**config.mk**
```make
export PLATFORM = ihp-sg13g2
export DESIGN_NAME = adc_seq
export DESIGN_NICKNAME = d
export VERILOG_FILES = /design/src/rtl/adc_seq_pkg.sv /design/src/rtl/adc_mv_div.sv /design/src/rtl/adc_seq.sv
export SDC_FILE = /design/constraint.sdc
export NUM_CORES = 1
export LEC_CHECK = 0
export ABC_AREA = 1
export BUFFER_PORTS_ARGS = -buffer_cell sg13g2_buf_2
export CORE_ASPECT_RATIO = 2
export CORE_MARGIN = 24
export CORE_UTILIZATION = 30
export CTS_CLUSTER_SIZE = 6
export DETAILED_ROUTE_END_ITERATION = 7
export PLACE_DENSITY = 0.52
export SLEW_MARGIN = 20
export SYNTH_ARGS = -nofsm -noshare
export SYNTH_HDL_FRONTEND = slang
export SYNTH_SLANG_ARGS = --single-unit
```
**constraint.sdc**
```tcl
create_clock -name clk_i -period 2.5 [get_ports clk_i]
set_input_delay 0.125 -clock clk_i [delete_from_list [all_inputs] [get_ports clk_i]]
set_output_delay 0.125 -clock clk_i [all_outputs]
set_load 0.1 [all_outputs]
```
**src/rtl/adc_seq_pkg.sv**
```systemverilog
// Shared types and ADC interface constants for the MAX10 modular ADC sequencer.
package adc_seq_pkg;

  localparam int ADC_CH_W      = 5;
  localparam int ADC_DATA_W    = 12;
  localparam int ADC_FULL_CODE = 4095;
  localparam int PROD_W        = 25;

  typedef enum logic [2:0] {
    IDLE,
    CMD,
    WAIT_RSP,
    SCALE,
    STORE
  } state_t;

endpackage

```
**src/rtl/adc_mv_div.sv**
```systemverilog
// Sequential restoring divider: one quotient bit per cycle for Q_W cycles.
// The quotient saturates to all ones when it would not fit in Q_W bits.
module adc_mv_div
  import adc_seq_pkg::*;
#(
  parameter int DVD_W = PROD_W,
  parameter int DVS_W = ADC_DATA_W,
  parameter int Q_W   = 13
) (
  input  logic             clk_i,
  input  logic             reset_i,
  input  logic             start_i,
  input  logic [DVD_W-1:0] dividend_i,
  input  logic [DVS_W-1:0] divisor_i,
  output logic             busy_o,
  output logic             done_o,
  output logic [Q_W-1:0]   quotient_o
);

  localparam int UP_W  = DVD_W - Q_W;
  localparam int CMP_W = ((UP_W > DVS_W) ? UP_W : DVS_W) + 1;
  localparam int CNT_W = (Q_W > 1) ? $clog2(Q_W) : 1;

  logic [CMP_W-1:0] r_rem;
  logic [Q_W-1:0]   r_low;
  logic [Q_W-1:0]   r_q;
  logic [DVS_W-1:0] r_dvs;
  logic [CNT_W-1:0] r_cnt;
  logic             r_busy;
  logic             r_done;
  logic             r_sat;

  logic [CMP_W-1:0] w_upper;
  logic [CMP_W-1:0] w_dvs;
  logic [CMP_W-1:0] w_shift;
  logic             w_ge;
  logic [Q_W-1:0]   w_q_next;

  // Upper dividend bits seed the remainder; if they already reach the divisor
  // the quotient cannot fit in Q_W bits.
  assign w_upper  = CMP_W'(dividend_i[DVD_W-1:Q_W]);
  assign w_dvs    = CMP_W'(r_dvs);
  assign w_shift  = {r_rem[CMP_W-2:0], r_low[Q_W-1]};
  assign w_ge     = (w_shift >= w_dvs);
  assign w_q_next = {r_q[Q_W-2:0], w_ge};

  always_ff @(posedge clk_i or negedge reset_i) begin
    if (!reset_i) begin
      r_rem  <= '0;
      r_low  <= '0;
      r_q    <= '0;
      r_dvs  <= '0;
      r_cnt  <= '0;
      r_busy <= 1'b0;
      r_done <= 1'b0;
      r_sat  <= 1'b0;
    end else begin
      r_done <= 1'b0;
      if (start_i && !r_busy) begin
        r_rem  <= w_upper;
        r_low  <= dividend_i[Q_W-1:0];
        r_dvs  <= divisor_i;
        r_q    <= '0;
        r_cnt  <= '0;
        r_busy <= 1'b1;
        r_sat  <= (w_upper >= CMP_W'(divisor_i));
      end else if (r_busy) begin
        r_rem <= w_ge ? (w_shift - w_dvs) : w_shift;
        r_low <= {r_low[Q_W-2:0], 1'b0};
        r_cnt <= r_cnt + 1'b1;
        if (r_cnt == CNT_W'(Q_W - 1)) begin
          r_busy <= 1'b0;
          r_done <= 1'b1;
          r_q    <= r_sat ? '1 : w_q_next;
        end else begin
          r_q <= w_q_next;
        end
      end
    end
  end

  assign busy_o     = r_busy;
  assign done_o     = r_done;
  assign quotient_o = r_q;

endmodule

```
**src/rtl/adc_seq.sv**
```systemverilog
// Round-robin Avalon-ST command/response sequencer for the MAX10 ADC with mV scaling.
// Define ADC_SEQ_AVG_EN to report a 4-sample running average per slot.
module adc_seq
  import adc_seq_pkg::*;
#(
  parameter int NUM_CH        = 5,
  parameter int FIRST_CH      = 1,
  parameter int FULL_SCALE_MV = 5000,
  parameter int MV_W          = 13,
  parameter int RSP_TIMEOUT   = 1023
) (
  input  logic                   clk_i,
  input  logic                   reset_i,
  input  logic                   enable_i,
  output logic                   cmd_valid_o,
  output logic [ADC_CH_W-1:0]    cmd_channel_o,
  output logic                   cmd_sop_o,
  output logic                   cmd_eop_o,
  input  logic                   cmd_ready_i,
  input  logic                   rsp_valid_i,
  input  logic [ADC_CH_W-1:0]    rsp_channel_i,
  input  logic [ADC_DATA_W-1:0]  rsp_data_i,
  output logic [NUM_CH*MV_W-1:0] ch_mv_o,
  output logic [NUM_CH-1:0]      ch_update_o,
  output logic                   err_o
);

  localparam int SLOT_W = (NUM_CH > 1) ? $clog2(NUM_CH) : 1;
  localparam int TMO_W  = $clog2(RSP_TIMEOUT + 1);

  state_t                r_state;
  state_t                w_state_next;
  logic [SLOT_W-1:0]     r_slot;
  logic [TMO_W-1:0]      r_tmo;
  logic [ADC_DATA_W-1:0] r_code;
  logic                  r_err;

  logic                  w_rsp_match;
  logic                  w_rsp_mismatch;
  logic                  w_timeout;
  logic                  w_div_start;
  logic                  w_div_busy;
  logic                  w_div_done;
  logic                  w_store;
  logic [MV_W-1:0]       w_div_q;
  logic [PROD_W-1:0]     w_product;
  logic [ADC_DATA_W-1:0] w_divisor;

  assign cmd_channel_o = ADC_CH_W'(FIRST_CH) + ADC_CH_W'(r_slot);
  assign cmd_sop_o     = 1'b1;
  assign cmd_eop_o     = 1'b1;
  assign err_o         = r_err;

  assign w_rsp_match    = (r_state == WAIT_RSP) && rsp_valid_i && (rsp_channel_i == cmd_channel_o);
  assign w_rsp_mismatch = (r_state == WAIT_RSP) && rsp_valid_i && (rsp_channel_i != cmd_channel_o);
  // A response arriving on the timeout cycle still wins.
  assign w_timeout      = (r_state == WAIT_RSP) && !rsp_valid_i && (r_tmo == TMO_W'(RSP_TIMEOUT));
  assign w_store        = (r_state == SCALE) && w_div_done;

  assign w_product = PROD_W'(r_code) * PROD_W'(FULL_SCALE_MV);
  assign w_divisor = ADC_DATA_W'(ADC_FULL_CODE);

  always_ff @(posedge clk_i or negedge reset_i) begin
    if (!reset_i) begin
      r_state <= IDLE;
    end else begin
      r_state <= w_state_next;
    end
  end

  always_comb begin
    w_state_next = r_state;
    cmd_valid_o  = 1'b0;
    w_div_start  = 1'b0;
    case (r_state)
      IDLE: begin
        if (enable_i) w_state_next = CMD;
      end
      CMD: begin
        cmd_valid_o = 1'b1;
        if (cmd_ready_i) w_state_next = WAIT_RSP;
      end
      WAIT_RSP: begin
        if (w_rsp_match) begin
          w_state_next = SCALE;
        end else if (w_rsp_mismatch || w_timeout) begin
          w_state_next = CMD;
        end
      end
      SCALE: begin
        // Launch exactly once: not while running, not on the done cycle.
        w_div_start = !w_div_busy && !w_div_done;
        if (w_div_done) w_state_next = STORE;
      end
      STORE: begin
        w_state_next = enable_i ? CMD : IDLE;
      end
      default: begin
        w_state_next = IDLE;
      end
    endcase
  end

  always_ff @(posedge clk_i or negedge reset_i) begin
    if (!reset_i) begin
      r_slot <= '0;
      r_tmo  <= '0;
      r_code <= '0;
      r_err  <= 1'b0;
    end else begin
      if (r_state == WAIT_RSP) begin
        r_tmo <= r_tmo + 1'b1;
      end else begin
        r_tmo <= '0;
      end
      if (w_rsp_match) begin
        r_code <= rsp_data_i;
      end
      if (w_rsp_mismatch || w_timeout) begin
        r_err <= 1'b1;
      end
      if (r_state == STORE) begin
        r_slot <= (r_slot == SLOT_W'(NUM_CH - 1)) ? '0 : r_slot + 1'b1;
      end
    end
  end

  adc_mv_div #(
    .DVD_W(PROD_W),
    .DVS_W(ADC_DATA_W),
    .Q_W  (MV_W)
  ) u_div (
    .clk_i     (clk_i),
    .reset_i   (reset_i),
    .start_i   (w_div_start),
    .dividend_i(w_product),
    .divisor_i (w_divisor),
    .busy_o    (w_div_busy),
    .done_o    (w_div_done),
    .quotient_o(w_div_q)
  );

  // Per-slot result registers; the write and update pulse land on the same
  // edge so consumers sampling on the pulse see the new value.
  generate
    for (genvar gi = 0; gi < NUM_CH; gi++) begin : g_slot
      logic            w_sel;
      logic [MV_W-1:0] r_mv;
      logic            r_upd;

      assign w_sel = w_store && (r_slot == SLOT_W'(gi));

`ifdef ADC_SEQ_AVG_EN
      localparam int SUM_W = MV_W + 2;
      // Three previous samples; the newest one enters the sum straight from the divider.
      logic [MV_W-1:0]  r_hist [3];
      logic [SUM_W-1:0] w_sum;

      assign w_sum = SUM_W'(w_div_q) + SUM_W'(r_hist[0]) + SUM_W'(r_hist[1]) + SUM_W'(r_hist[2]);

      always_ff @(posedge clk_i or negedge reset_i) begin
        if (!reset_i) begin
          r_mv  <= '0;
          r_upd <= 1'b0;
          for (int i = 0; i < 3; i++) begin
            r_hist[i] <= '0;
          end
        end else begin
          r_upd <= w_sel;
          if (w_sel) begin
            r_mv      <= MV_W'(w_sum >> 2);
            r_hist[0] <= w_div_q;
            r_hist[1] <= r_hist[0];
            r_hist[2] <= r_hist[1];
          end
        end
      end
`else
      always_ff @(posedge clk_i or negedge reset_i) begin
        if (!reset_i) begin
          r_mv  <= '0;
          r_upd <= 1'b0;
        end else begin
          r_upd <= w_sel;
          if (w_sel) begin
            r_mv <= w_div_q;
          end
        end
      end
`endif

      assign ch_mv_o[gi*MV_W +: MV_W] = r_mv;
      assign ch_update_o[gi]          = r_upd;
    end
  endgenerate

endmodule

```
**ihp-sg13g2_excerpts/config.mk**
```make
# From ihp-sg13g2/config.mk (excerpt)
# The design's config.mk overrides what is set with ?=.
export DONT_USE_CELLS += \
sg13g2_lgcp_1 \
sg13g2_sighold \
sg13g2_slgcp_1 \
sg13g2_dfrbp_2
export IO_PLACER_V ?= Metal2
export IO_PLACER_H ?= Metal3
export CORE_MARGIN ?= 17.5
export PLACE_DENSITY ?= 0.65
export MIN_ROUTING_LAYER    ?= Metal2
export MAX_ROUTING_LAYER    ?= Metal5
```
**ihp-sg13g2_excerpts/tech.lef**
```lef
# From ihp-sg13g2/lef/sg13g2_tech.lef (excerpt)
LAYER Metal1
  TYPE ROUTING ;
  DIRECTION HORIZONTAL ;
  PITCH 0.42 ;
  WIDTH 0.16 ;
END Metal1
LAYER Metal2
  TYPE ROUTING ;
  DIRECTION VERTICAL ;
  PITCH 0.48 ;
  WIDTH 0.20 ;
END Metal2
LAYER Metal3
  TYPE ROUTING ;
  DIRECTION HORIZONTAL ;
  PITCH 0.42 ;
  WIDTH 0.20 ;
END Metal3
LAYER Metal4
  TYPE ROUTING ;
  DIRECTION VERTICAL ;
  PITCH 0.48 ;
  WIDTH 0.20 ;
END Metal4
LAYER Metal5
  TYPE ROUTING ;
  DIRECTION HORIZONTAL ;
  PITCH 0.42 ;
  WIDTH 0.20 ;
END Metal5
# From ihp-sg13g2/lef/sg13g2_stdcell.lef (excerpt)
SITE CoreSite
  CLASS CORE ;
  SIZE 0.48 BY 3.78 ;
END CoreSite
```
**ihp-sg13g2_excerpts/setRC.tcl**
```tcl
# From ihp-sg13g2/setRC.tcl (excerpt)
# kohm/um and pF/um, for estimates until the routed wires are extracted.
set_layer_rc -layer Metal2 -resistance 2.53519E-03 -capacitance 1.69121E-04
set_layer_rc -layer Metal3 -resistance 1.54329E-03 -capacitance 1.82832E-04
set_layer_rc -layer Metal4 -resistance 6.31424E-04 -capacitance 1.66454E-04
set_layer_rc -layer Metal5 -resistance 6.84051E-04 -capacitance 8.57431E-05
set_wire_rc -signal -resistance 2.07259E-03 -capacitance 1.73072E-04
set_wire_rc -clock -resistance 2.48603E-03 -capacitance 1.44812E-04
```
**ihp-sg13g2_excerpts/cells.lib**
```liberty
/* An excerpt, not the whole library; the values are those that the flow read. It holds, for a
   selection of cell families, the type with the most total area after synthesis (run 1). It also
   covers part of the worst setup path after synthesis (run 1). Delay tables are given for some arcs
   of that path, cut to the rows and columns near its slews and loads. Where several tables fit an
   arc's edges, the slowest sets its delay; tables that set no delay on this path are left out.
   Other cells, attributes and tables are omitted. */
/* ihp-sg13g2/lib/sg13g2_stdcell_typ_1p20V_25C.lib */
library (sg13g2_stdcell_typ_1p20V_25C) {
  delay_model : table_lookup;
  capacitive_load_unit (1,pf);
  leakage_power_unit : "1pW";
  time_unit : "1ns";
  voltage_unit : "1V";
  nom_temperature : 25;
  nom_voltage : 1.2;
  operating_conditions (sg13g2_stdcell_typ_1p20V_25C) {
    process : 1;
    temperature : 25;
    voltage : 1.2;
  }
  lu_table_template (TIMING_DELAY_7x7ds1) {
    variable_1 : input_net_transition;
    variable_2 : total_output_net_capacitance;
  }
  cell (sg13g2_a21oi_2) {
    area : 14.5152;
    pin (Y) {
      direction : "output";
      function : "!((A1*A2)+B1)";
      timing () {
        related_pin : "A1";
        timing_sense : negative_unate;
        timing_type : combinational;
        cell_rise (TIMING_DELAY_7x7ds1) {
          index_1 ("0.0186, 0.0966, 0.174");
          index_2 ("0.001, 0.0468, 0.078");
          values ( \
            "0.0426892, 0.17852, 0.269002", \
            "0.0672979, 0.210893, 0.301835", \
            "0.0802396, 0.238021, 0.330107" \
          );
        }
      }
    }
    pin (A1) {
      direction : "input";
      capacitance : 0.00581304;
      rise_capacitance : 0.00575811;
      fall_capacitance : 0.00586796;
    }
    pin (A2) {
      direction : "input";
      capacitance : 0.00608028;
      rise_capacitance : 0.00617136;
      fall_capacitance : 0.0059892;
    }
    pin (B1) {
      direction : "input";
      capacitance : 0.00564011;
      rise_capacitance : 0.00578165;
      fall_capacitance : 0.00549856;
    }
  }
  cell (sg13g2_dfrbpq_1) {
    area : 48.9888;
    cell_leakage_power : 510.516;
    pin (Q) {
      direction : "output";
      function : "IQ";
      timing () {
        related_pin : "CLK";
        timing_sense : non_unate;
        timing_type : rising_edge;
        cell_rise (TIMING_DELAY_7x7ds1) {
          index_1 ("0.0186, 0.0966");
          index_2 ("0.001, 0.0234");
          values ( \
            "0.156312, 0.221556", \
            "0.193883, 0.259702" \
          );
        }
      }
    }
    pin (CLK) {
      direction : "input";
      capacitance : 0.00276968;
      rise_capacitance : 0.00296935;
      fall_capacitance : 0.00253673;
    }
    pin (D) {
      direction : "input";
      capacitance : 0.00141962;
      rise_capacitance : 0.00140953;
      fall_capacitance : 0.00142972;
    }
    pin (RESET_B) {
      direction : "input";
      capacitance : 0.00508666;
      rise_capacitance : 0.00509659;
      fall_capacitance : 0.00507838;
    }
    ff (IQ,IQN) {
      clear : "RESET_B'";
      clocked_on : "CLK";
      next_state : "D";
    }
  }
  cell (sg13g2_inv_1) {
    area : 5.4432;
    cell_leakage_power : 63.0032;
    pin (Y) {
      direction : "output";
      function : "!(A)";
    }
    pin (A) {
      direction : "input";
      capacitance : 0.00286745;
      rise_capacitance : 0.0029192;
      fall_capacitance : 0.00281571;
    }
  }
  cell (sg13g2_nand2_1) {
    area : 7.2576;
    cell_leakage_power : 81.2456;
    pin (Y) {
      direction : "output";
      function : "!(A*B)";
    }
    pin (A) {
      direction : "input";
      capacitance : 0.00288593;
      rise_capacitance : 0.00292764;
      fall_capacitance : 0.00284422;
    }
    pin (B) {
      direction : "input";
      capacitance : 0.00297812;
      rise_capacitance : 0.00309603;
      fall_capacitance : 0.0028602;
    }
  }
  cell (sg13g2_nand3_1) {
    area : 9.072;
    pin (Y) {
      direction : "output";
      function : "!(A*B*C)";
      timing () {
        related_pin : "A";
        timing_sense : negative_unate;
        timing_type : combinational;
        cell_fall (TIMING_DELAY_7x7ds1) {
          index_1 ("0.0186, 0.0966");
          index_2 ("0.001, 0.0234");
          values ( \
            "0.0439296, 0.180243", \
            "0.0694206, 0.217081" \
          );
        }
      }
    }
    pin (A) {
      direction : "input";
      capacitance : 0.00287977;
      rise_capacitance : 0.00291574;
      fall_capacitance : 0.0028438;
    }
    pin (B) {
      direction : "input";
      capacitance : 0.00300949;
      rise_capacitance : 0.00311491;
      fall_capacitance : 0.00290407;
    }
    pin (C) {
      direction : "input";
      capacitance : 0.00297917;
      rise_capacitance : 0.00310025;
      fall_capacitance : 0.00285809;
    }
  }
  cell (sg13g2_nor2_1) {
    area : 7.2576;
    cell_leakage_power : 82.9235;
    pin (Y) {
      direction : "output";
      function : "!(A+B)";
    }
    pin (A) {
      direction : "input";
      capacitance : 0.00304068;
      rise_capacitance : 0.00301218;
      fall_capacitance : 0.00306918;
    }
    pin (B) {
      direction : "input";
      capacitance : 0.00291906;
      rise_capacitance : 0.00299277;
      fall_capacitance : 0.00284534;
    }
  }
  cell (sg13g2_o21ai_1) {
    area : 9.072;
    cell_leakage_power : 126.64;
    pin (Y) {
      direction : "output";
      function : "!((A1+A2)*B1)";
    }
    pin (A1) {
      direction : "input";
      capacitance : 0.00337155;
      rise_capacitance : 0.00346418;
      fall_capacitance : 0.00327892;
    }
    pin (A2) {
      direction : "input";
      capacitance : 0.0033406;
      rise_capacitance : 0.00352754;
      fall_capacitance : 0.00315366;
    }
    pin (B1) {
      direction : "input";
      capacitance : 0.00320963;
      rise_capacitance : 0.00329962;
      fall_capacitance : 0.00311964;
    }
  }
  cell (sg13g2_xor2_1) {
    area : 14.5152;
    pin (X) {
      direction : "output";
      function : "(A^B)";
      timing () {
        related_pin : "A";
        timing_sense : positive_unate;
        timing_type : combinational;
        when : "!B";
        cell_rise (TIMING_DELAY_7x7ds1) {
          index_1 ("0.0186, 0.0966, 0.174");
          index_2 ("0.001, 0.0234");
          values ( \
            "0.0718354, 0.20564", \
            "0.108702, 0.241829", \
            "0.133612, 0.266107" \
          );
        }
      }
    }
    pin (A) {
      direction : "input";
      capacitance : 0.00574527;
      rise_capacitance : 0.00581365;
      fall_capacitance : 0.00567688;
    }
    pin (B) {
      direction : "input";
      capacitance : 0.00513561;
      rise_capacitance : 0.00521677;
      fall_capacitance : 0.00505445;
    }
  }
}
```
Word level (Yosys, flattened, before mapping)
Index checks and enable logic that the tools add are counted.
Widths: inputs -> output; s select.
{"block": "totals", "input_bits": 22, "out_inout_bits": 79, "elab_cells": 96, "ff_bits": 145}
{"block": "op_classes", "mux": 28, "eq_ne": 16, "n_reduce_logical": 21, "order_cmp": 2, "n_addsub": 5, "n_mul": 1}
{"cell": "$mux 13", "n": 6}
{"cell": "$mux 12", "n": 3}
{"cell": "$mul 12x10->22 const B", "n": 1}
{"cell": "$mux 3", "n": 6}
{"cell": "$pmux 3 s5", "n": 1}
{"cell": "$ge 13x12->1", "n": 1}
{"cell": "$logic_and 1x1->1", "n": 13}
{"cell": "$eq 3x2->1 const B", "n": 4}
{"cell": "$ge 12x12->1 const B", "n": 1}
{"cell": "$sub 12x12->12", "n": 1}
{"cell": "$add 10x1->10 const B", "n": 1}
{"cell": "$eq 10x10->1 const B", "n": 1}
{"cell": "$mux 10", "n": 1}
{"cell": "$mux 1", "n": 9}
{"cell": "$mux 4", "n": 2}
{"cell": "$eq 3x1->1 const B", "n": 2}
{"cell": "$eq 3x3->1 const B", "n": 2}
{"cell": "$logic_not 3->1", "n": 2}
{"cell": "$eq 5x4->1", "n": 1}
{"cell": "$ne 5x4->1", "n": 1}
{"cell": "$add 1x3->4 const A", "n": 1}
{"cell": "$add 4x1->4 const B", "n": 1}
{"cell": "$eq 4x4->1 const B", "n": 1}
{"cell": "$ne 2x2->1 const B", "n": 2}
{"cell": "other kinds (7)", "n": 9}

Longest topological paths before layout
Gate-level depths: netlist (run 1).
{"block": "depth", "word_depth": 7, "mapped_depth": 32, "ltp_nobuf": 31}

Cells and area by module
A second synthesis (run 1) with hierarchy kept.
{"block": "hier_totals", "cells_unflattened": 1164, "hier_area_um2": 16503.0}
{"mod": "adc_seq", "seq_area_each_um2": 4849.9, "area_each_um2": 10870.0, "instances": 1, "cells_each": 775}
{"mod": "adc_mv_div", "seq_area_each_um2": 2792.4, "area_each_um2": 5633.0, "instances": 1, "cells_each": 389}

Worst setup path before layout (run 1)
OpenSTA, ideal clock, no wires.
{"block": "synth_path", "path_kind": "register to register", "from": "reg r_code[8]", "to": "reg u_div.r_rem[10]", "synth_period_minus_slack_ps": 2240, "arrival_ps": 2119, "setup_slack_ps": 260, "n_path_buf": 1, "required_time_ps": 2379, "setup_time_ps": 121, "stages_incl_launch_ff": 26, "cell_sequence": "dfrbpq_1 > buf_16 > xnor2_1 > nand2b_2 > nand3_1 > nand2_2 > xor2_1 > xor2_1 > nand2b_2 > nand2_2 > xor2_1 > or2_2 > nand2_2 > nor2_2 > nand3_1 > nand2_2 > nand2_2 > nand2_2 > nand3_1 > nand2_2 > nand3_1 > nand2_2 > nand2_2 > nand2_2 > nand2_2 > a21oi_2"}
{"block": "synth_via", "elab_chain_len": 2}
{"item": "start: declaration", "line_no": "adc_seq.sv:35", "source": "logic [ADC_DATA_W-1:0] r_code;"}
{"item": "start signal: assignment", "line_no": "adc_seq.sv:117", "source": "r_code <= rsp_data_i;"}
{"item": "$mul 12x10->22", "line_no": "adc_seq.sv:60", "source": "assign w_product = PROD_W'(r_code) * PROD_W'(FULL_SCALE_MV);"}
{"item": "$mux 12", "line_no": "adc_mv_div.sv:59", "source": "if (start_i && !r_busy) begin"}
{"item": "end signal: assignment", "line_no": "adc_mv_div.sv:60", "source": "r_rem <= w_upper;"}
{"item": "end signal: assignment", "line_no": "adc_mv_div.sv:68", "source": "r_rem <= w_ge ? (w_shift - w_dvs) : w_shift;"}
{"item": "end: declaration", "line_no": "adc_mv_div.sv:24", "source": "logic [CMP_W-1:0] r_rem;"}
No other way between the ends.
A chain may end at the register's enable or synchronous reset.

Worst setup path after layout (run 1)
{"block": "layout_path", "from": "reg r_code[6]", "to": "reg u_div.r_rem[9]"}
Same word-level chain as after synthesis.

The excerpt's cells in the synthesized netlist (run 1)
{"cell": "dfrbpq_1", "n": 141, "area_um2": 6907.4}
{"cell": "nand2_1", "n": 205, "area_um2": 1487.8}
{"cell": "o21ai_1", "n": 113, "area_um2": 1025.1}
{"cell": "nor2_1", "n": 82, "area_um2": 595.1}
{"cell": "inv_1", "n": 108, "area_um2": 587.9}
{"cell": "nand3_1", "n": 56, "area_um2": 508.0}
{"cell": "xor2_1", "n": 24, "area_um2": 348.4}
{"cell": "a21oi_2", "n": 4, "area_um2": 58.1}
{"cell": "other types (28)", "n": 310, "area_um2": 3417.9}
{"cell": "total", "n": 1043, "area_um2": 14935.7}

Cell delays on the worst setup path before layout (run 1)
OpenSTA, ideal clock, no wires.
{"block": "synth_path_start", "path_kind": "register to register", "launch_clk_at_ns": 0.0000}
{"cell": "dfrbpq_1", "arc": "CLK to Q", "edges": "rise to rise", "in_slew_ns": 0.0000, "output_load_pF": 0.0173, "arc_delay_ns": 0.1948, "out_arrival_ns": 0.1948}
{"cell": "buf_16", "arc": "A to X", "edges": "rise to rise", "in_slew_ns": 0.0798, "output_load_pF": 0.0345, "arc_delay_ns": 0.0923, "out_arrival_ns": 0.2871}
{"cell": "xnor2_1", "arc": "B to Y", "edges": "rise to rise", "in_slew_ns": 0.0254, "output_load_pF": 0.0103, "arc_delay_ns": 0.1049, "out_arrival_ns": 0.3920}
{"cell": "nand2b_2", "arc": "A_N to Y", "edges": "rise to rise", "in_slew_ns": 0.1145, "output_load_pF": 0.0062, "arc_delay_ns": 0.1214, "out_arrival_ns": 0.5134}
{"cell": "nand3_1", "arc": "A to Y", "edges": "rise to fall", "in_slew_ns": 0.0340, "output_load_pF": 0.0142, "arc_delay_ns": 0.1309, "out_arrival_ns": 0.6443}
{"cell": "nand2_2", "arc": "A to Y", "edges": "fall to rise", "in_slew_ns": 0.1400, "output_load_pF": 0.0082, "arc_delay_ns": 0.0604, "out_arrival_ns": 0.7047}
{"cell": "xor2_1", "arc": "B to X", "edges": "rise to rise", "in_slew_ns": 0.0488, "output_load_pF": 0.0133, "arc_delay_ns": 0.1581, "out_arrival_ns": 0.8628}
{"cell": "xor2_1", "arc": "B to X", "edges": "rise to rise", "in_slew_ns": 0.1386, "output_load_pF": 0.0057, "arc_delay_ns": 0.1452, "out_arrival_ns": 1.0080}
{"cell": "nand2b_2", "arc": "B to Y", "edges": "rise to fall", "in_slew_ns": 0.0882, "output_load_pF": 0.0142, "arc_delay_ns": 0.0809, "out_arrival_ns": 1.0889}
{"cell": "nand2_2", "arc": "A to Y", "edges": "fall to rise", "in_slew_ns": 0.0654, "output_load_pF": 0.0088, "arc_delay_ns": 0.0454, "out_arrival_ns": 1.1342}
{"cell": "xor2_1", "arc": "A to X", "edges": "rise to rise", "in_slew_ns": 0.0376, "output_load_pF": 0.0053, "arc_delay_ns": 0.1062, "out_arrival_ns": 1.2404}
{"cell": "or2_2", "arc": "B to X", "edges": "rise to rise", "in_slew_ns": 0.0730, "output_load_pF": 0.0121, "arc_delay_ns": 0.1077, "out_arrival_ns": 1.3482}
{"cell": "[... 2 more ...]"}
{"cell": "nand3_1", "arc": "C to Y", "edges": "rise to fall", "in_slew_ns": 0.0370, "output_load_pF": 0.0055, "arc_delay_ns": 0.0907, "out_arrival_ns": 1.5430}
{"cell": "nand2_2", "arc": "A to Y", "edges": "fall to rise", "in_slew_ns": 0.0770, "output_load_pF": 0.0108, "arc_delay_ns": 0.0523, "out_arrival_ns": 1.5953}
{"cell": "nand2_2", "arc": "A to Y", "edges": "rise to fall", "in_slew_ns": 0.0428, "output_load_pF": 0.0083, "arc_delay_ns": 0.0514, "out_arrival_ns": 1.6467}
{"cell": "nand2_2", "arc": "A to Y", "edges": "fall to rise", "in_slew_ns": 0.0425, "output_load_pF": 0.0058, "arc_delay_ns": 0.0339, "out_arrival_ns": 1.6806}
{"cell": "nand3_1", "arc": "A to Y", "edges": "rise to fall", "in_slew_ns": 0.0367, "output_load_pF": 0.0055, "arc_delay_ns": 0.0778, "out_arrival_ns": 1.7584}
{"cell": "nand2_2", "arc": "A to Y", "edges": "fall to rise", "in_slew_ns": 0.0726, "output_load_pF": 0.0094, "arc_delay_ns": 0.0485, "out_arrival_ns": 1.8069}
{"cell": "nand3_1", "arc": "A to Y", "edges": "rise to fall", "in_slew_ns": 0.0394, "output_load_pF": 0.0083, "arc_delay_ns": 0.0964, "out_arrival_ns": 1.9033}
{"cell": "nand2_2", "arc": "A to Y", "edges": "fall to rise", "in_slew_ns": 0.1040, "output_load_pF": 0.0057, "arc_delay_ns": 0.0493, "out_arrival_ns": 1.9526}
{"cell": "nand2_2", "arc": "A to Y", "edges": "rise to fall", "in_slew_ns": 0.0385, "output_load_pF": 0.0055, "arc_delay_ns": 0.0435, "out_arrival_ns": 1.9961}
{"cell": "nand2_2", "arc": "A to Y", "edges": "fall to rise", "in_slew_ns": 0.0327, "output_load_pF": 0.0057, "arc_delay_ns": 0.0310, "out_arrival_ns": 2.0271}
{"cell": "nand2_2", "arc": "A to Y", "edges": "rise to fall", "in_slew_ns": 0.0364, "output_load_pF": 0.0059, "arc_delay_ns": 0.0437, "out_arrival_ns": 2.0709}
{"cell": "a21oi_2", "arc": "A1 to Y", "edges": "fall to rise", "in_slew_ns": 0.0334, "output_load_pF": 0.0014, "arc_delay_ns": 0.0486, "out_arrival_ns": 2.1194}
{"block": "synth_capture", "arrival_ns": 2.1194, "required_time_ns": 2.3795, "setup_slack_ns": 0.2601}

==> results of run 1 <==
worst max path at each step:
stage,start,to,depth (start not counted)
2_1_floorplan,r_code[8],u_div.r_rem[10],25
3_3_place_gp,r_code[2],u_div.r_rem[9],27
4_1_cts,r_code[3],u_div.r_rem[9],28
5_1_grt,r_code[6],u_div.r_rem[9],27
3_5_place_dp,r_code[2],u_div.r_rem[9],27
6_report,r_code[6],u_div.r_rem[9],25
area by class of cell:
class	instances	area, sq um
fill	3117	29800
sequential	141	6920
multi-input combinational	722	6690
timing repair buffer	270	2370
clock buffer	49	2220
inverter	117	664
clock inverter	13	70.8
tie	3	21.8
placed cells by master (no fill, tap or decap), types with 3 or more instances in the layout:
cell           instances
nand2_1              194
buf_1                141
dfrbpq_1             133
inv_1                119
o21ai_1              113
buf_2                109
nor2_1                78
nand2_2               58
a21oi_1               57
nand3_1               56
buf_16                49
xnor2_1               39
xor2_1                24
nor3_1                21
a22oi_1               11
dlygate4sd3_1         10
inv_2                  9
dfrbpq_2               8
nor2_2                 7
nand2b_1               7
nor2b_1                7
and2_1                 7
nand4_1                6
nand3b_1               6
a21oi_2                5
nand2b_2               5
nor4_1                 5
buf_4                  5
buf_8                  5
nor2b_2                4
a221oi_1               3
or2_2                  3
state kept, by name (all words and copies together), names as in the netlist, 3 cells and up:
| register | cells |
|---|---|
| g_slot.r_mv | 65 |
| g_slot.r_upd | 5 |
| r_code | 12 |
| r_slot | 3 |
| r_state | 3 |
| r_tmo | 10 |
| u_div.quotient_o | 13 |
| u_div.r_cnt | 4 |
| u_div.r_low | 10 |
| u_div.r_rem | 12 |
cell families (layout without fill, tap and decap cells):
logic type                count (synthesis)  after routing  share of synthesized area, %
AOI/OAI and AO/OA                       191            191                          12.0
other                                     2              3                        0.0972
DFF                                     141            141                          46.2
buffers and inverters                   178            449                          9.38
and+or+nand+nor                         468            468                          26.1
xor gates and xnor gates                 63             63                          6.12
metal layers:
layer / GRT usage [%] / vias up
Metal4: 0 / 0
Metal3: 7.54 / 128
Metal1: - / 3992
Metal2: 16.4 / 3208
Metal5: 0 / -
worst min-delay path: stages:
cell	delay (ns)
buf_2	0.05
nor2_1	0.03
a21oi_1	0.04
per-stage QoR:
stage          cell area [sq um]  TNS, ns  hold WS [ns]  instances
2_1_floorplan              14900        0         0.222       1044
3_3_place_gp               16200        0         0.260       1226
3_5_place_dp               16200  -0.0343         0.265       1226
4_1_cts                    18600        0       0.00345       1299
5_1_grt                    19000   -0.658       0.00603       1315
6_report                   19000        0        0.0320       1315
timing repair:
action | CTS | global route
setup endpoints to repair | 3 | 56
setup buffers | 1 | 16
gates resized for setup | 2 | 45
hold endpoints to repair | 10 | 0
pin swaps | 1 | 34
hold buffers | 10 | 0
==> flow_summary.yaml, run 1 <==
floorplanning:
  die_width_microns: 206
  num_rows: 82
  initial_core_util_pct: 30.6
  coreArea_sq_um: 48800
  io_pins: 101
  die_h_microns: 364
  n_tap_cell: 0
  die_area_sq_um: 74800
route:
  wl_metal4_microns: 1050
  drt-metal2-wl_microns: 19400
  first_iter_violations: 327
  highest_layer: "Metal4"
  vias: 7328
  drcViolationCount: 0
  ant_nets: 0
  firstDrtPassIters: 5
  viasPerCell: 5.57
  avgRoutedWirePerCell_microns: 24.2
  wl_metal3_microns: 11400
  drt_wl_total_microns: 31800
sta:
  layout_setup_ws_ns: 0.0665
  relSlewSlack_pct: 88.7
  fin_crit_sh_pct: 97.3
  drv_fanout: 1
  min_period_ns: 2.43
  finalHoldViolations: 0
  setup_viol: 0
  fin_worst_skew_ns: 0.0103
  slew_violations: 0
  worstMarginPinSlew_ns: 0.284
  rsz0062_at_grt: "true"
  fmax_ghz: 0.411
critical_path:
  path_buf_inv: 3
  required_ns: 2.67
  path_delay_family: "simple AND/OR/NAND/NOR gates"
  cp-start-kind: "flip-flop"
  cpMostUsedCell: "nand2_2"
  arrival_ns: 2.60
  regToRegSetupSlack_ns: 0.07
  crit_fanout: 4
  cp_slowest_cell: "dfrbpq_2"
  end_kind: "flip-flop"
  cpPeakStageDelay_ns: 0.21
  r2r_cells: 25
  path_class: "reg -> reg"
  r2r_start: "r_code[6]"
  rr_endpoint: "u_div.r_rem[9]"
global_routing:
  grt_pass1_vias: 7211
  track_usage_pct: 5.75
  overflow: 0
  antenna_found_initial: 0
  grt_pass1_wl_microns: 48800
  grt_max_degree: 17
final_layout:
  drive_above_1_share_pct: 20.5
  antenna_cells: 0
  fin_nets: 1326
  final_util_pct: 38.8
  areaGrowthSynthToFinish_pct: 26.9
cts:
  cts_sinks: 141
  htree_levels: 5
  cts_buffers: 49
  cts_buffer_depth: 3
  path_clk_slew_ns: 0.02
  clk_latency_ns: 0.30
  cts_root_buffer: "buf_16"
  cts_tree: "built"
placement:
  portBuffers: 97
  hpwlAfterDp_microns: 25100
  preCtsSetupSlack_ns: -0.0190
  routabilityCongestion: 0.519
yosys:
  ys_warn_count: 1
  yosysSeqAreaShare_pct: 46.2
  synth_top_area_cell: "dfrbpq_1"
  yosys-top-cells-count: "nand2_1 (205), dfrbpq_1 (141), o21ai_1 (113)"
  post_synth_inst_count: 1043
  ys_types: 36
  synth-seq-cells: 141
  synth_area_leaders: "dfrbpq_1 (46%), nand2_1 (10%), o21ai_1 (6.9%)"
  syn_area_sq_um: 14900
  avgSynthCellArea_sq_um: 14.3
  netlist.area_leader.share_pct: 46.2
  yosysMostFrequentCell: "nand2_1"
  ys.flop_type: "dfrbpq_1"
status:
  outcome: "complete, but fails checks"
  violations: "max-fanout violations"
worst_hold_path:
  hold_class: "in -> reg"
  holdPathStages: 3
  holdPathEnd: "r_code[4]"
  hold_path_startpoint: "rsp_data_i[4]"
run:
  drv_cap: 0
Power of run 1 is not shown: default switching activity piles up to over one toggle a cycle in this logic, so the estimate is an artifact.
==> run 2: changes to the inputs <==
--- a/config.mk
+++ b/config.mk
@@ -12,7 +12,8 @@
 export CORE_UTILIZATION = 30
 export CTS_CLUSTER_SIZE = 6
 export DETAILED_ROUTE_END_ITERATION = 7
-export PLACE_DENSITY = 0.52
+export PLACE_DENSITY = 0.53
+export REMOVE_ABC_BUFFERS = 1
 export SLEW_MARGIN = 20
 export SYNTH_ARGS = -nofsm -noshare
 export SYNTH_HDL_FRONTEND = slang
==> constraint.sdc (replaced) <==
create_clock -name clk_i -period 2 [get_ports clk_i]
set_input_delay 0.1 -clock clk_i [delete_from_list [all_inputs] [get_ports clk_i]]
set_output_delay 0.1 -clock clk_i [all_outputs]
set_load 0.1 [all_outputs]
==> flow_summary.yaml, run 2 (synthesis results as in run 1) <==
final_layout:
  top_register: "g_slot.r_mv"
  final_util_pct: 41.6
  fin_nets: 1475
  final_common_cell: "buf_1"
  drive_above_1_share_pct: 23.2
  antenna_cells: 0
  stdcell_area_sq_um: 20300
  stdcell_count: 1464
  fill_cells: 3136
  areaGrowthSynthToFinish_pct: 36.0
  largest_reg_flops: 65
  most-common-layout-cells: "buf_1 (262), nand2_1 (166), dfrbpq_1 (132)"
floorplanning:
  initial_core_util_pct: 30.6
  num_rows: 82
  die_area_sq_um: 74800
  die_width_microns: 206
  die_h_microns: 364
  io_pins: 101
  n_tap_cell: 0
  coreArea_sq_um: 48800
critical_path:
  cpMostUsedCell: "buf_1"
  path_buf_inv: 6
  crit_fanout: 4
  required_ns: 2.16
  arrival_ns: 2.48
  end_kind: "flip-flop"
  cpPeakStageDelay_ns: 0.20
  path_delay_family: "simple AND/OR/NAND/NOR gates"
  path_class: "reg -> reg"
  cp-start-kind: "flip-flop"
  worstPathCellList: "xnor2_1, buf_1, buf_1, buf_1, buf_1, buf_1, o21ai_1, xor2_1, nand2b_2, nand2_2, xor2_1, or2_2, buf_1, nand4_1, o21ai_1, nand2_2, nand2_2, nand3_1, nand2_2, xor2_1, nand2_2, a21oi_2"
  cp_slowest_cell: "dfrbpq_2"
sta:
  fin_worst_skew_ns: 0.0115
  rsz0062_at_grt: "true"
  final.setup.tns_ns: -2.01
  setup_viol: 9
  fin_crit_sh_pct: 116
  finalHoldViolations: 0
  fmax_ghz: 0.432
  worstMarginPinSlew_ns: 0.359
  relSlewSlack_pct: 85.7
  slew_violations: 0
  drv_fanout: 1
  min_period_ns: 2.32
  layout_setup_ws_ns: -0.316
global_routing:
  grt_max_degree: 17
  overflow: 0
  track_usage_pct: 5.94
  antenna_found_initial: 0
  grt_pass1_wl_microns: 51400
  grt_pass1_vias: 7632
cts:
  path_clk_slew_ns: 0.02
  cts_buffers: 49
  clk_latency_ns: 0.29
  cts_buffer_depth: 3
  cts_tree: "built"
  cts_sinks: 141
  cts_root_buffer: "buf_16"
  htree_levels: 5
placement:
  portBuffers: 97
  dp_cells: 1355
  dpl_cell_area_sq_um: 17200
  routabilityCongestion: 0.518
  hpwlAfterDp_microns: 25700
route:
  avgRoutedWirePerCell_microns: 22.5
  drcViolationCount: 0
  ant_nets: 0
  drt_wl_total_microns: 32900
  firstDrtPassIters: 4
  vias: 7757
  viasPerCell: 5.30
  first_iter_violations: 344
status:
  outcome: "complete, but fails checks"
  violations: "max-fanout violations, negative setup slack"
worst_hold_path:
  hold_class: "in -> reg"
run:
  drv_cap: 0
## run 2: cell types whose count changed in the layout (fill, tap and decap cells not counted), sizes merged
cell,delta
buf,+148
dlygate4sd3,+1
## run 2: metrics by stage
step / hold slack [ns] / worst slack (ns)
CTS: 0.00921 / -0.314
floorplan: 0.197 / -0.404
global placement: 0.257 / -0.320
global route: 0.0107 / -0.560
finish: 0.0252 / -0.316
detailed placement: 0.261 / -0.343
## run 2: worst paths after layout
check / slack, ns / cells after the start / startpoint / end
hold reg to reg: 0.27 / 1 / r_tmo[0] / r_tmo[0]
max in group asynchronous: 1.29 / 4 / reset_i / g_slot[0].r_mv[11]
min in group asynchronous: 0.07 / 1 / reset_i / g_slot[1].r_mv[0]
setup / recovery: -0.32 / 22 / r_code[7] / u_div.r_rem[9]
setup reg to reg: -0.32 / 22 / r_code[7] / u_div.r_rem[9]
hold / removal: 0.03 / 3 / rsp_data_i[6] / r_code[6]
## run 2: timing repair
action                                 in CTS  in global routing
setup buffers                              37                 10
pin swaps                                  33                 46
hold buffers                               11                  0
setup endpoints to repair                  79                 82
endpoints found under the hold margin      11                  0
resized for setup                          48                 47
## run 2: final cells by class
cell class / count / area [sq um] / area share [%]
tie cells: 3 / 21.8 / 0.107
clock buffers: 49 / 2220 / 10.9
clock inverters: 13 / 70.8 / 0.348
repair buffers: 419 / 3570 / 17.6
multi-input cells: 722 / 6820 / 33.6
flip-flops and latches: 141 / 6920 / 34.1
inverters: 117 / 677 / 3.33
## run 2: tightest hold or removal path, stage by stage
cell	delay, ns
buf_2	0.06
nor2_1	0.07
a21oi_1	0.05
## run 2: routing by layer
metal	global-route usage, %	wire (microns)	vias up
Metal5	0	0	-
Metal4	0.157	743	0
Metal3	7.33	11400	95
Metal2	17.3	20700	3363
Metal1	-	-	4299
Power of run 2 is left out for the same reason.
==> run 3: changes to the inputs <==
--- a/config.mk
+++ b/config.mk
@@ -8,9 +8,8 @@
 export ABC_AREA = 1
 export BUFFER_PORTS_ARGS = -buffer_cell sg13g2_buf_2
 export CORE_ASPECT_RATIO = 2
-export CORE_MARGIN = 24
+export CORE_MARGIN = 20
 export CORE_UTILIZATION = 30
-export CTS_CLUSTER_SIZE = 6
 export DETAILED_ROUTE_END_ITERATION = 7
 export PLACE_DENSITY = 0.53
 export REMOVE_ABC_BUFFERS = 1
==> flow_summary.yaml, run 3 (synthesis results as in run 1) <==
status:
  outcome: "complete, but fails checks"
  violations: "max-fanout violations, negative setup slack"
global_routing:
  antenna_found_initial: 0
  track_usage_pct: 6.30
  grt_pass1_wl_microns: 50900
  grt_pass1_vias: 7639
  grt_max_degree: 17
  overflow: 0
cts:
  cts_root_buffer: "buf_16"
  clk_latency_ns: 0.29
  path_clk_slew_ns: 0.02
  cts_buffers: 49
  htree_levels: 5
  cts_buffer_depth: 3
  cts_tree: "built"
  cts_sinks: 141
sta:
  fmax_ghz: 0.416
  worstMarginPinSlew_ns: 0.331
  final.setup.tns_ns: -2.40
  slew_violations: 0
  drv_fanout: 1
  layout_setup_ws_ns: -0.402
  finalHoldViolations: 0
  fin_crit_sh_pct: 120
  fin_worst_skew_ns: 0.00845
  min_period_ns: 2.40
  rsz0062_at_grt: "true"
  relSlewSlack_pct: 86.8
  setup_viol: 9
placement:
  routabilityCongestion: 0.496
  portBuffers: 97
  dpl_cell_area_sq_um: 17400
  hpwlAfterDp_microns: 25900
critical_path:
  arrival_ns: 2.56
  path_buf_inv: 2
  cp_slowest_cell: "dfrbpq_2"
  crit_fanout: 4
  end_kind: "flip-flop"
  cpMostUsedCell: "nand2_2"
  cp-start-kind: "flip-flop"
  path_class: "reg -> reg"
  cpPeakStageDelay_ns: 0.21
  required_ns: 2.16
  path_delay_family: "simple AND/OR/NAND/NOR gates"
floorplanning:
  coreArea_sq_um: 48800
  die_area_sq_um: 70300
  die_width_microns: 198
  io_pins: 101
  die_h_microns: 356
  n_tap_cell: 0
  num_rows: 82
  initial_core_util_pct: 30.6
final_layout:
  final_util_pct: 41.8
  fin_nets: 1483
  fill_cells: 3097
  antenna_cells: 0
  largest_reg_flops: 65
  stdcell_area_sq_um: 20400
  multi_input_area_sq_um: 6780
  drive_above_1_share_pct: 22.1
  top_register: "g_slot.r_mv"
  areaGrowthSynthToFinish_pct: 36.5
  area.sequential_sq_um: 6920
  final_common_cell: "buf_1"
  most-common-layout-cells: "buf_1 (269), nand2_1 (175), dfrbpq_1 (132)"
route:
  vias: 7873
  drt_wl_total_microns: 32900
  drcViolationCount: 0
  ant_nets: 0
  avgRoutedWirePerCell_microns: 22.3
  viasPerCell: 5.35
  first_iter_violations: 434
  firstDrtPassIters: 4
worst_hold_path:
  hold_class: "in -> reg"
run:
  drv_cap: 0
## run 3: cell count changes in the layout (fill, tap and decap cells not counted), moves of 6 or more
cell / previous run / this run
nand2_2: 86 / 77
nand2_1: 166 / 175
buf_1: 262 / 269
buf_2: 129 / 123
## run 3: per-layer routing
layer / up-vias / GRT usage (%) / wire, microns
Metal5: - / 0 / 0
Metal4: 0 / 0.156 / 825
Metal3: 117 / 7.75 / 11500
Metal2: 3455 / 18.5 / 20600
Metal1: 4301 / - / -
## run 3: worst reg2reg max path: cells and delay by family, from the launching register on
kind / cells / stage delay [ns]
xor gates and xnor gates: 6 / 0.80
DFF: 1 / 0.21
buffers and inverters: 2 / 0.18
AOI/OAI and AO/OA: 1 / 0.06
and+or+nand+nor: 16 / 1.04
## run 3: repair_timing
action	CTS	global route
hold buffers	12	0
pin swaps	35	38
setup buffers	23	18
endpoints found under the setup margin	51	90
endpoints found under the hold margin	12	0
resized for setup	36	45
## run 3: stage by stage
step                      setup slack (ns)  std cells  hold WS, ns
after floorplan                     -0.404        983        0.197
after global placement              -0.449       1372        0.258
after detailed placement            -0.486       1372        0.262
after CTS                           -0.350       1462       0.0163
after global routing                -0.617       1472       0.0134
final                               -0.402       1472       0.0548
## run 3: final cells by class
type / instances / area share [%]
tie: 3 / 0.107
clock buffer: 49 / 10.9
sequential: 141 / 34.0
timing repair buffer: 427 / 18.1
multi-input combinational: 722 / 33.3
inverter: 117 / 3.32
clock inverter: 13 / 0.347
## run 3: worst paths after layout
path                                   from         endpoint  slack (ns)  cells after the start
worst max-delay path              r_code[6]  u_div.r_rem[10]       -0.40                     25
min in group asynchronous           reset_i   u_div.r_rem[5]        0.21                      2
worst min register to register     r_tmo[0]         r_tmo[0]        0.26                      1
worst min-delay path            rsp_valid_i            err_o        0.05                      4
worst max register to register    r_code[6]  u_div.r_rem[10]       -0.40                     25
max in group asynchronous           reset_i        r_code[1]        1.30                      4
Power of run 3 is left out for the same reason.
